File: src/rtl/key_entry.sv
// Keypad front-end: synchronises and debounces the raw keypad, collects digits
// into a CODE_LEN-nibble word and submits it to the code-lock comparator on ENTER.
module key_entry #(
    parameter int unsigned DEBOUNCE_CYCLES = 16,
    parameter int unsigned CODE_LEN        = 4,
    parameter int unsigned TIMEOUT_CYCLES  = 1000000,
    parameter logic [3:0]  ENTER_KEY       = 4'hE,
    parameter logic [3:0]  CLEAR_KEY       = 4'hF
) (
    input  logic                              clk,
    input  logic                              rst,
    input  logic                              key_down,
    input  logic [3:0]                        key_code,
    input  logic                              lockout,
    output logic [3:0]                        digit,
    output logic                              digit_valid,
    output logic [4*CODE_LEN-1:0]             code,
    output logic                              code_valid,
    output logic [$clog2(CODE_LEN+1)-1:0]     entry_count,
    output logic                              entry_error,
    output logic                              timeout
);

    localparam int DB_W  = $clog2(DEBOUNCE_CYCLES);
    localparam int CNT_W = $clog2(CODE_LEN + 1);
    localparam int TMR_W = $clog2(TIMEOUT_CYCLES);
    localparam int BUF_W = 4 * CODE_LEN;

    localparam logic [DB_W-1:0]  DB_LAST  = DB_W'(DEBOUNCE_CYCLES - 1);
    localparam logic [CNT_W-1:0] CNT_FULL = CNT_W'(CODE_LEN);
    localparam logic [TMR_W-1:0] TMR_LAST = TMR_W'(TIMEOUT_CYCLES - 1);

    typedef enum logic [1:0] {
        IDLE,
        DB_PRESS,
        PRESSED,
        DB_RELEASE
    } state_e;

    // Two-flop synchronisers; nothing downstream looks at the raw inputs.
    logic       kd_meta, kd_sync;
    logic [3:0] kc_meta, kc_sync;
    logic       lk_meta, lk_sync;

    always_ff @(posedge clk or negedge rst) begin
        if (!rst) begin
            kd_meta <= 1'b0;
            kd_sync <= 1'b0;
            kc_meta <= 4'h0;
            kc_sync <= 4'h0;
            lk_meta <= 1'b0;
            lk_sync <= 1'b0;
        end else begin
            // NOTE: non-blocking assignments so every flop samples the pre-edge value.
            kd_meta <= key_down;
            kd_sync <= kd_meta;
            kc_meta <= key_code;
            kc_sync <= kc_meta;
            lk_meta <= lockout;
            lk_sync <= lk_meta;
        end
    end

    state_e          state, state_n;
    logic [DB_W-1:0] db_cnt, db_cnt_n;
    logic [3:0]      cap_code, cap_code_n;
    logic            accept_q, accept_n;

    always_ff @(posedge clk or negedge rst) begin
        if (!rst) begin
            state    <= IDLE;
            db_cnt   <= '0;
            cap_code <= 4'h0;
            accept_q <= 1'b0;
        end else begin
            state    <= state_n;
            db_cnt   <= db_cnt_n;
            cap_code <= cap_code_n;
            accept_q <= accept_n;
        end
    end

    always_comb begin
        // NOTE: every output of this block gets a default first so no latch is inferred.
        state_n    = state;
        db_cnt_n   = db_cnt;
        cap_code_n = cap_code;
        accept_n   = 1'b0;
        unique case (state)
            IDLE: begin
                if (kd_sync) begin
                    state_n    = DB_PRESS;
                    cap_code_n = kc_sync;
                    db_cnt_n   = '0;
                end
            end
            DB_PRESS: begin
                if (!kd_sync || (kc_sync != cap_code)) begin
                    state_n = IDLE;
                end else if (db_cnt == DB_LAST) begin
                    state_n  = PRESSED;
                    accept_n = 1'b1;
                end else begin
                    db_cnt_n = db_cnt + 1'b1;
                end
            end
            PRESSED: begin
                if (!kd_sync) begin
                    state_n  = DB_RELEASE;
                    db_cnt_n = '0;
                end
            end
            DB_RELEASE: begin
                // A bounce back high resumes the same press instead of starting a new one.
                if (kd_sync) begin
                    state_n = PRESSED;
                end else if (db_cnt == DB_LAST) begin
                    state_n = IDLE;
                end else begin
                    db_cnt_n = db_cnt + 1'b1;
                end
            end
            default: state_n = IDLE;
        endcase
    end

    // Entry datapath: acts on the registered accept strobe, one cycle after debounce completes.
    logic [BUF_W-1:0] buffer;
    logic [TMR_W-1:0] timer;

    always_ff @(posedge clk or negedge rst) begin
        if (!rst) begin
            buffer      <= '0;
            timer       <= '0;
            digit       <= 4'h0;
            digit_valid <= 1'b0;
            code        <= '0;
            code_valid  <= 1'b0;
            entry_count <= '0;
            entry_error <= 1'b0;
            timeout     <= 1'b0;
        end else begin
            digit_valid <= 1'b0;
            code_valid  <= 1'b0;
            entry_error <= 1'b0;
            timeout     <= 1'b0;
            if (lk_sync) begin
                buffer      <= '0;
                entry_count <= '0;
                timer       <= '0;
            end else if (accept_q) begin
                timer <= '0;
                if (cap_code == ENTER_KEY) begin
                    if (entry_count == CNT_FULL) begin
                        code       <= buffer;
                        code_valid <= 1'b1;
                    end else begin
                        entry_error <= 1'b1;
                    end
                    buffer      <= '0;
                    entry_count <= '0;
                end else if (cap_code == CLEAR_KEY) begin
                    buffer      <= '0;
                    entry_count <= '0;
                end else if (entry_count == CNT_FULL) begin
                    entry_error <= 1'b1;
                end else begin
                    buffer      <= (buffer << 4) | BUF_W'(cap_code);
                    entry_count <= entry_count + 1'b1;
                    digit       <= cap_code;
                    digit_valid <= 1'b1;
                end
            end else if (entry_count == '0) begin
                timer <= '0;
            end else if (state == IDLE) begin
                if (timer == TMR_LAST) begin
                    buffer      <= '0;
                    entry_count <= '0;
                    timer       <= '0;
                    timeout     <= 1'b1;
                end else begin
                    timer <= timer + 1'b1;
                end
            end
        end
    end

endmodule

File: config.mk
export PLATFORM = asap7
export DESIGN_NAME = key_entry
export DESIGN_NICKNAME = d
export VERILOG_FILES = /design/src/rtl/key_entry.sv
export SDC_FILE = /design/constraint.sdc
export NUM_CORES = 1
export LEC_CHECK = 0
export ABC_AREA = 1
export BUFFER_PORTS_ARGS = -buffer_cell BUFx2_ASAP7_75t_R
export CORE_MARGIN = 1
export CORE_UTILIZATION = 40
export CORNER = BC
export CTS_BUF_LIST = BUFx4_ASAP7_75t_R
export CTS_CLUSTER_DIAMETER = 8
export DETAILED_ROUTE_END_ITERATION = 10
export GPL_ROUTABILITY_DRIVEN = 0
export SLEW_MARGIN = 25
export SYNTH_ARGS = -nofsm -noshare
export SYNTH_HDL_FRONTEND = slang
export SYNTH_SLANG_ARGS = --single-unit
File: constraint.sdc
# times in ps, capacitances in fF
create_clock -name clk -period 260 [get_ports clk]
set_input_delay 26 -clock clk [delete_from_list [all_inputs] [get_ports clk]]
set_output_delay 26 -clock clk [all_outputs]
set_load 2 [all_outputs]
==> metrics.md, run 1 <==
| Metric | Value |
|---|---|
| Tmin final | `221 ps` |
| FMAX | `4520 MHz` |
| Clock Path Buffers | `2` |
| CP Max Fanout | `18` |
| Seq/Total Area, Yosys | `47.5%` |
| Ant diodes | `0` |
| Rel. slew slack | `70.0%` |
| Critical Path RT | `295 ps` |
| Reg-to-reg setup timing slack | `39 ps` |
| Grt ovf | `0` |
| Worst skew pair latency | `48 ps` |
| CP startpoint kind | `register` |
| Post-CTS sizing | `0` |
| Total global-route track usage | `6.10%` |
| Setup Crit Path Kind | `register to register` |
| Worst vdd ir | `3620 µV` |
| Setup crit start | `timer[6]` |
| Area growth syn-to-layout | `17.0%` |
| GRT M2 Usage | `14.0%` |
| H-tree depth | `3` |
| Antenna viol nets, final | `0` |
| Final WL | `1.05 mm` |
| Die Area | `228 µm²` |
| Die extent in x | `15.1 µm` |
| DR vias/cell | `5.74` |
| CP cell instances | `NAND2x2 -> INVx1 -> NAND2x1 -> NOR2x1 -> NAND3x2 -> NAND2x2 -> NAND2x2 -> INVx2 -> NOR3x1` |
| Skew final | `3.06 ps` |
| CTS tree | `built` |
| Reg area | `32.6 µm²` |
| Crit end category | `register` |
| Power per Cell Area | `10600 mW/mm²` |
| DP HPWL | `770 µm` |
| Grt M3 use | `12.0%` |
| Die height | `15.1 µm` |
| CTS Sinks | `86` |
| Reg2reg end | `timer[12]` |
| Setup TNS | `0 ps` |
| DR iter-0 viols | `104` |
| WL/cell | `1.46 µm` |
| Status | `completed` |
| Post-Synthesis Cell Area | `68.6 µm²` |
| RSZ-0062 raised after global routing | `false` |
| Clk pin slew, worst setup/hold paths | `21 ps` |
| Hold_ws | `9.57 ps` |
| Min-delay worst type | `primary input to register` |
| Core ar. | `169 µm²` |
| Max-slew violations | `0` |
| Slowest-stage cell, CP | `DFFASRHQNx1` |
| Largest net degree at the start of global routing | `64` |
| CP max stage delay | `62 ps` |
| I/O Buffers | `34` |
| Syn avg cell area | `0.147 µm²` |
| Synth unique cells | `31` |
| Worst reg2reg path depth | `9` |
| DR DRC count | `0` |
| Maxcap violations | `0` |
| Row count | `48` |
| Final setup violation count | `0` |
| Syn Inst Count | `468` |
| Worst EP arrival | `256 ps` |
| Initial Util | `40.5%` |
| Global-route wire length before repair | `1.83 mm` |
| Fraction of layout instances using a drive strength above 1 | `24.7%` |
| Clk root buf | `BUFx4` |
| M4 usage | `1.69%` |
| Pre-antenna DRT Iters | `2` |
| GRT busiest layer | `M2` |
| # IOs | `35` |
| Most frequent cell on the critical path | `NAND2x2` |
| Via count of the routed design | `4111` |
| Least-Margin Pin Slew | `96.0 ps` |
| Final Hold Vio Count | `0` |
| Period utilisation layout | `85.1%` |
| CP endpoint | `timer[12]` |
| Ys Warns | `1` |
| Multi-input logic area | `31.1 µm²` |
| Reg-to-reg startpoint | `timer[6]` |
| FF+latch count, synth | `86` |
| Static leakage | `37.1 nW` |
| Layout fillers | `881` |
| CTS Buf Count | `9` |
| Vias in the first global route | `4027` |
| Final-stage net count | `623` |
==> final cells by class <==
| class | count | share of cell area, % |
|---|---|---|
| inverters | 83 | 4.71 |
| flip-flops and latches | 86 | 40.6 |
| tie cells | 86 | 4.69 |
| well taps | 96 | 3.49 |
| clock inverters | 6 | 0.691 |
| clock buffers | 10 | 1.27 |
| repair buffers | 61 | 5.78 |
| multi-input cells | 288 | 38.7 |
==> cells in the final DEF, fill, tap and decap left out, types with 3 or more instances in the layout <==
cell          n
DFFASRHQNx1  86
TIEHIx1      86
INVx1        76
NAND2x1      59
NOR2x1       57
BUFx2        56
AND2x2       30
OAI21x1      30
AO21x1       29
NAND3x1      22
BUFx4        10
AND3x4        9
NOR2x2        8
NAND2x2       7
AND3x1        7
INVx2         6
AOI21x1       6
XOR2x2        6
NOR3x1        4
INVx5         4
OR2x2         3
BUFx3         3
==> cells in the mapped netlist <==
master	instances	share of area (%)
NOR2x1	57	7.3
OAI21x1	30	5.1
XOR2x2	6	1.4
NAND3x1	22	5.1
BUFx3	2	0.26
AND2x2	30	3.8
INVx5	1	0.15
AND2x4	2	0.43
NOR3x1	4	0.94
BUFx2	3	0.32
NAND3x2	1	0.43
OR4x1	2	0.30
BUFx6f	4	0.85
NAND2x1	59	7.5
AOI21x1	6	1.0
AND4x1	1	0.15
OR2x2	3	0.38
INVx2	6	0.51
AND5x1	1	0.17
AND3x4	9	2.7
BUFx4f	1	0.17
XOR2x1	1	0.26
INVx1	76	4.8
OA21x2	2	0.30
AO21x1	29	3.7
AND3x1	7	0.89
NAND2x2	7	1.5
NOR2x2	8	1.7
TIEHIx1	1	0.064
XNOR2x2	1	0.23
DFFASRHQNx1	86	48
==> registers in the layout, summed over array words and instances (netlist names), 2 cells and up <==
| register | count |
|---|---|
| timer | 20 |
| buffer | 16 |
| code | 16 |
| cap_code | 4 |
| db_cnt | 4 |
| digit | 4 |
| kc_meta | 4 |
| kc_sync | 4 |
| entry_count | 3 |
| state | 2 |
==> kinds of logic (layout without fill, tap and decap cells) <==
kind of cell           count (synthesis)  in the layout  synth area share, %
flip-flops                            86             86                 47.5
buffers and inverters                 93            160                 7.10
AO/OA/AOI/OAI                         67             67                 10.1
other                                  1             86               0.0638
AND/OR/NAND/NOR                      213            213                 33.3
XOR/XNOR                               8              8                 1.89
==> worst max-delay path, delay by kind of cell (launching register included) <==
kind / cells / cell delay [ps]
simple gates: 7 / 110
buf+inv: 2 / 30
flops: 1 / 62
==> metal layers <==
layer / up-vias / wire [µm]
M7: - / 0
M6: 0 / 0
M5: 0 / 30
M4: 28 / 62
M3: 124 / 516
M2: 2321 / 439
M1: 1638 / -
==> per-stage QoR <==
| stage | std cells | setup slack, ps | cell area, µm² | utilization, % | total power [mW] |
|---|---|---|---|---|---|
| floorplan | 553 | 56.2 | 72.3 | - | 0.543 |
| global placement | 678 | 43.7 | 77.1 | 45.5 | 0.563 |
| detailed placement | 678 | 41.3 | 77.1 | 45.5 | 0.564 |
| CTS | 716 | 37.8 | 80.2 | 47.4 | 0.862 |
| global route | 716 | 29.1 | 80.2 | 47.4 | 0.890 |
| finish | 716 | 38.8 | 80.2 | 47.4 | 0.854 |
==> worst min-delay path by stage <==
stage / startpoint / endpoint / slack [ps] / cells past startpoint
floorplan: rst / accept_q / 9 / 0
global placement: key_code[3] / kc_meta[3] / 27 / 1
detailed placement: key_code[3] / kc_meta[3] / 27 / 1
CTS: key_code[3] / kc_meta[3] / 7 / 4
global route: key_code[0] / kc_meta[0] / 6 / 4
finish: key_code[0] / kc_meta[0] / 10 / 4
==> report_power, final <==
part           internal, mW  switching (mW)
Clock                 0.108           0.186
Combinational        0.0750           0.129
Sequential            0.331          0.0245
==> repair_timing <==
action,in CTS,in global routing
setup buffers,0,0
hold endpoints to repair,29,0
hold buffers,22,0
No activity file was read; power rests on OpenSTA's default activity.
==> inputs of run 2 (changes only) <==
--- a/config.mk
+++ b/config.mk
@@ -14,6 +14,7 @@
 export CTS_CLUSTER_DIAMETER = 8
 export DETAILED_ROUTE_END_ITERATION = 10
 export GPL_ROUTABILITY_DRIVEN = 0
+export MAX_ROUTING_LAYER = M5
 export SLEW_MARGIN = 25
 export SYNTH_ARGS = -nofsm -noshare
 export SYNTH_HDL_FRONTEND = slang
==> run 2 against run 1 <==
Effect of this change: total power is 2.5% lower; worst hold slack lost 7.5 ps; non-clock buffer count decreased by 1; critical path type unchanged; maximum frequency shrank 0.43%; via count shrank 1.4%; count of clock-buffer cells in the layout fell by 1.
==> metrics.md, run 2 (same netlist as run 1, synthesis figures left out) <==
| Metric | Value |
|---|---|
| Status | `completed` |
| Core ar. | `169 µm²` |
| Hold_ws | `2.07 ps` |
| Fraction of layout instances using a drive strength above 1 | `24.4%` |
| WL/cell | `1.48 µm` |
| Initial Util | `40.5%` |
| Final-stage net count | `622` |
| Die Area | `228 µm²` |
| Tmin final | `222 ps` |
| Min-delay worst type | `primary input to asynchronous set/reset pin` |
| Maxcap violations | `0` |
| Most frequent cells in the layout | `DFFASRHQNx1, TIEHIx1, INVx1` |
| Largest register by flop count | `timer` |
| Post-CTS sizing | `0` |
| Ant diodes | `0` |
| Die extent in x | `15.1 µm` |
| FMAX | `4500 MHz` |
| Largest net degree at the start of global routing | `64` |
| CP max stage delay | `62 ps` |
| Largest register FFs | `20` |
| Row count | `48` |
| CTS tree | `built` |
| DR WL M4 | `57 µm` |
| WP buf/inv | `2` |
| I/O Buffers | `34` |
| Grt ovf | `0` |
| Setup WS post-layout | `37.9 ps` |
| DP HPWL | `769 µm` |
| Biggest regs | `timer x20, buffer x16, code x16` |
| Critical Path RT | `294 ps` |
| Area growth syn-to-layout | `16.6%` |
| Most frequent cell on the critical path | `NAND2x2` |
| Pre-antenna DRT Iters | `2` |
| H-tree depth | `3` |
| Die height | `15.1 µm` |
| CP delay by family, top | `simple AND/OR/NAND/NOR gates` |
| Skew final | `2.89 ps` |
| DR iter-0 viols | `56` |
| CP startpoint kind | `register` |
| Worst EP arrival | `257 ps` |
| Crit end category | `register` |
| Setup Crit Path Kind | `register to register` |
| CP cell instances | `NAND2x2 -> INVx1 -> NAND2x1 -> NOR2x1 -> NAND3x2 -> NAND2x2 -> NAND2x2 -> INVx2 -> NOR3x1` |
| Static leakage | `36.9 nW` |
| M3 wire length | `521 µm` |
| CP Max Fanout | `18` |
| CTS Hold Bufs | `21` |
| Worst vdd ir | `3380 µV` |
| DR vias/cell | `5.68` |
| Max-slew violations | `0` |
| WL M2 | `448 µm` |
| Final Hold Vio Count | `0` |
| Period utilisation layout | `85.4%` |
| Slowest-stage cell, CP | `DFFASRHQNx1` |
| Clock Path Buffers | `2` |
| Final WL | `1.06 mm` |
| Via count of the routed design | `4053` |
| Setup Fix Bufs, Post-CTS | `0` |
| Vias in the first global route | `3968` |
| DR DRC count | `0` |
| Final setup violation count | `0` |
| Global-route wire length before repair | `1.82 mm` |
| Setup TNS | `0 ps` |
| Power per Cell Area | `10400 mW/mm²` |
| Antenna viol nets, final | `0` |
| DP Worst Slack | `39.7 ps` |
| CTS Buf Count | `9` |
| Worst skew pair latency | `49 ps` |
| Least-Margin Pin Slew | `102 ps` |
| Power, Total | `0.833 mW` |
| RSZ-0062 raised after global routing | `false` |
| Layout fillers | `874` |
| Total global-route track usage | `7.97%` |
| # IOs | `35` |
| Rel. slew slack | `68.0%` |
| Clk root buf | `BUFx4` |
| CTS Sinks | `86` |
| Clk pin slew, worst setup/hold paths | `19 ps` |
## run 2: where the power goes
group | internal [mW] | switching [mW] | total, mW
Combinational | 0.0748 | 0.129 | 0.204
Sequential | 0.332 | 0.0246 | 0.356
Clock | 0.0958 | 0.177 | 0.272
## run 2: final cells by class
cell class / count / area (µm²) / share of cell area, %
Timing Repair Buffer: 60 / 4.56 / 5.71
Clock inverter: 6 / 0.467 / 0.583
Multi-Input combinational cell: 288 / 31.1 / 38.9
Sequential cell: 86 / 32.6 / 40.8
Tie cell: 86 / 3.76 / 4.70
Tap cell: 96 / 2.80 / 3.50
Clock buffer: 9 / 0.919 / 1.15
Inverter: 83 / 3.78 / 4.72
## run 2: tightest hold or removal path, cell delays in order
cell and delay, ps:
BUFx2 10, BUFx2 11, BUFx2 25
## run 2: metrics by stage
stage	instances	util, %	instance area [µm²]
floorplan	553	-	72.3
global placement	678	45.5	77.1
detailed placement	678	45.5	77.1
CTS	714	47.2	80.0
global route	714	47.2	80.0
finish	714	47.2	80.0
## run 2: final timing paths
| kind | from | to | slack (ps) | cells after the start |
|---|---|---|---|---|
| worst max-delay path | timer[6] | timer[12] | 38 | 9 |
| min in group clk | key_code[0] | kc_meta[0] | 10 | 4 |
| worst max register to register | timer[6] | timer[12] | 38 | 9 |
| worst min-delay path | rst | timer[18] | 2 | 3 |
| max in group asynchronous | rst | state[0] | 190 | 4 |
| worst min register to register | lk_meta | lk_sync | 30 | 1 |
## run 2: routing by layer
metal / part of all wire, % / track usage (%) / vias up
M1: - / - / 1635
M2: 42 / 13.9 / 2279
M3: 49 / 12.0 / 109
M4: 5.4 / 1.74 / 30
M5: 2.8 / 2.34 / 0
M6: 0 / - / 0
M7: 0 / - / -
==> inputs of run 3 (changes only) <==
--- a/config.mk
+++ b/config.mk
@@ -8,13 +8,14 @@
 export ABC_AREA = 1
 export BUFFER_PORTS_ARGS = -buffer_cell BUFx2_ASAP7_75t_R
 export CORE_MARGIN = 1
-export CORE_UTILIZATION = 40
+export CORE_UTILIZATION = 50
 export CORNER = BC
 export CTS_BUF_LIST = BUFx4_ASAP7_75t_R
 export CTS_CLUSTER_DIAMETER = 8
 export DETAILED_ROUTE_END_ITERATION = 10
 export GPL_ROUTABILITY_DRIVEN = 0
 export MAX_ROUTING_LAYER = M5
+export PLACE_DENSITY = 0.7
 export SLEW_MARGIN = 25
 export SYNTH_ARGS = -nofsm -noshare
 export SYNTH_HDL_FRONTEND = slang
==> run 3 against run 2 <==
Effect of this change: wire length down 4.7%; via count up 0.64%; sequential power about the same; core utilization up 12 points; design area about the same; setup slack better by 1.6 ps; sequential share of layout area about the same; first-iteration DRC count up 52%.
==> metrics.md, run 3 (same netlist as run 1, synthesis figures left out) <==
| Metric | Value |
|---|---|
| Status | `completed` |
| Row count | `43` |
| RSZ-0062 raised after global routing | `false` |
| Reg-to-reg setup timing slack | `40 ps` |
| Final WL | `1.01 mm` |
| Final Hold Vio Count | `0` |
| Min-delay worst type | `primary input to register` |
| Critical Path RT | `295 ps` |
| Vias in the first global route | `3881` |
| Largest register FFs | `20` |
| WL M2 | `421 µm` |
| DR vias/cell | `5.78` |
| Core ar. | `135 µm²` |
| M3 wire length | `502 µm` |
| Most frequent cells in the layout | `DFFASRHQNx1, TIEHIx1, INVx1` |
| Ant diodes | `0` |
| Switching Share | `39.3%` |
| Sequential share of power | `42.2%` |
| CP startpoint kind | `register` |
| Worst skew pair latency | `49 ps` |
| Clk root buf | `BUFx4` |
| WL/cell | `1.43 µm` |
| Period utilisation layout | `84.8%` |
| Worst vdd ir | `3270 µV` |
| Largest register by flop count | `timer` |
| Die height | `13.7 µm` |
| Pre-antenna DRT Iters | `3` |
| Clock Path Buffers | `2` |
| Tmin final | `220 ps` |
| DR WL M4 | `53 µm` |
| Max-slew violations | `0` |
| CTS Sinks | `86` |
| DR DRC count | `0` |
| Total global-route track usage | `9.08%` |
| CP max stage delay | `62 ps` |
| Die extent in x | `13.7 µm` |
| Least-Margin Pin Slew | `124 ps` |
| Via count of the routed design | `4079` |
| CTS Buf Count | `9` |
| H-tree depth | `3` |
| Initial Util | `50.7%` |
| Crit end category | `register` |
| CTS tree | `built` |
| Most frequent cell on the critical path | `NAND2x2` |
| CP cell instances | `NAND2x2 -> INVx1 -> NAND2x1 -> NOR2x1 -> NAND3x2 -> NAND2x2 -> NAND2x2 -> INVx2 -> NOR3x1` |
| DP HPWL | `758 µm` |
| DR iter-0 viols | `85` |
| Die Area | `188 µm²` |
| Post-CTS sizing | `0` |
| Antenna viol nets, final | `0` |
| Setup Crit Path Kind | `register to register` |
| Slowest-stage cell, CP | `DFFASRHQNx1` |
| CP Max Fanout | `18` |
| Clk pwr share | `33.7%` |
| Worst EP arrival | `256 ps` |
| I/O Buffers | `34` |
| Switching pwr | `0.332 mW` |
| Grt ovf | `0` |
| Combinational share of power | `24.1%` |
| Setup TNS | `0 ps` |
| Final setup violation count | `0` |
| Global-route wire length before repair | `1.73 mm` |
| Skew final | `3.28 ps` |
| Biggest regs | `timer x20, buffer x16, code x16` |
| Final-stage net count | `623` |
| Area growth syn-to-layout | `16.5%` |
| Int Pwr | `0.512 mW` |
| # IOs | `35` |
| Rel. slew slack | `61.4%` |
| Fraction of layout instances using a drive strength above 1 | `24.7%` |
| Clk pin slew, worst setup/hold paths | `20 ps` |
| Hold_ws | `9.93 ps` |
| Power per Cell Area | `10600 mW/mm²` |
| Maxcap violations | `0` |
| Largest net degree at the start of global routing | `37` |
| Static leakage | `37.1 nW` |
| FMAX | `4540 MHz` |
[run 3: per-layer routing]
| layer | global-route usage [%] | vias up | part of all wire (%) |
|---|---|---|---|
| M4 | 1.58 | 34 | 5.3 |
| M7 | - | - | 0 |
| M3 | 13.8 | 132 | 50 |
| M1 | - | 1638 | - |
| M5 | 2.89 | 0 | 3.0 |
| M2 | 15.9 | 2275 | 42 |
| M6 | - | 0 | 0 |
[run 3: through the flow]
step	power [mW]	instances	setup slack, ps	area [µm²]	util (%)
2_1_floorplan	0.543	553	56.2	72.3	-
3_3_place_gp	0.561	670	44.0	76.9	56.8
3_5_place_dp	0.563	670	41.8	76.9	56.8
4_1_cts	0.849	705	38.9	79.8	58.9
5_1_grt	0.873	706	29.3	79.9	59.0
6_report	0.843	706	39.5	79.9	59.0
[run 3: cell type report]
class                   instances  area, µm²
clock inverters                 6      0.481
tie cells                      86       3.76
fillers                       733       55.5
multi-input cells             288       31.1
flip-flops and latches         86       32.6
clock buffers                  10       1.02
well taps                      86       2.51
repair buffers                 61       4.67
inverters                      83       3.78
[run 3: path summary, 6_finish.rpt]
kind / startpoint / endpoint / cells past startpoint
worst max-delay path: timer[6] / timer[11] / 9
worst min register to register: kd_meta / kd_sync / 1
min in group asynchronous: rst / kc_meta[3] / 3
max in group asynchronous: rst / timer[0] / 4
worst max register to register: timer[6] / timer[11] / 9
worst min-delay path: key_code[3] / kc_meta[3] / 4
[run 3: power groups by stage]
stage	combinational, mW	clock (mW)	sequential [mW]
global placement	0.196	0	0.365
CTS	0.204	0.289	0.356
global route	0.214	0.302	0.358
finish	0.203	0.284	0.356
detailed placement	0.197	0	0.366
floorplan	0.180	0	0.363
[run 3: critical path, delay by kind of cell (launching register included)]
family | cells | cell delay [ps]
simple gates | 7 | 111
flops | 1 | 62
buf+inv | 2 | 30
[run 3: what timing repair did]
action | 4_1_cts | 5_1_grt
setup buffers | 0 | 0
hold buffers | 19 | 1
endpoints found under the setup margin | 0 | 0
hold endpoints to repair | 27 | 2
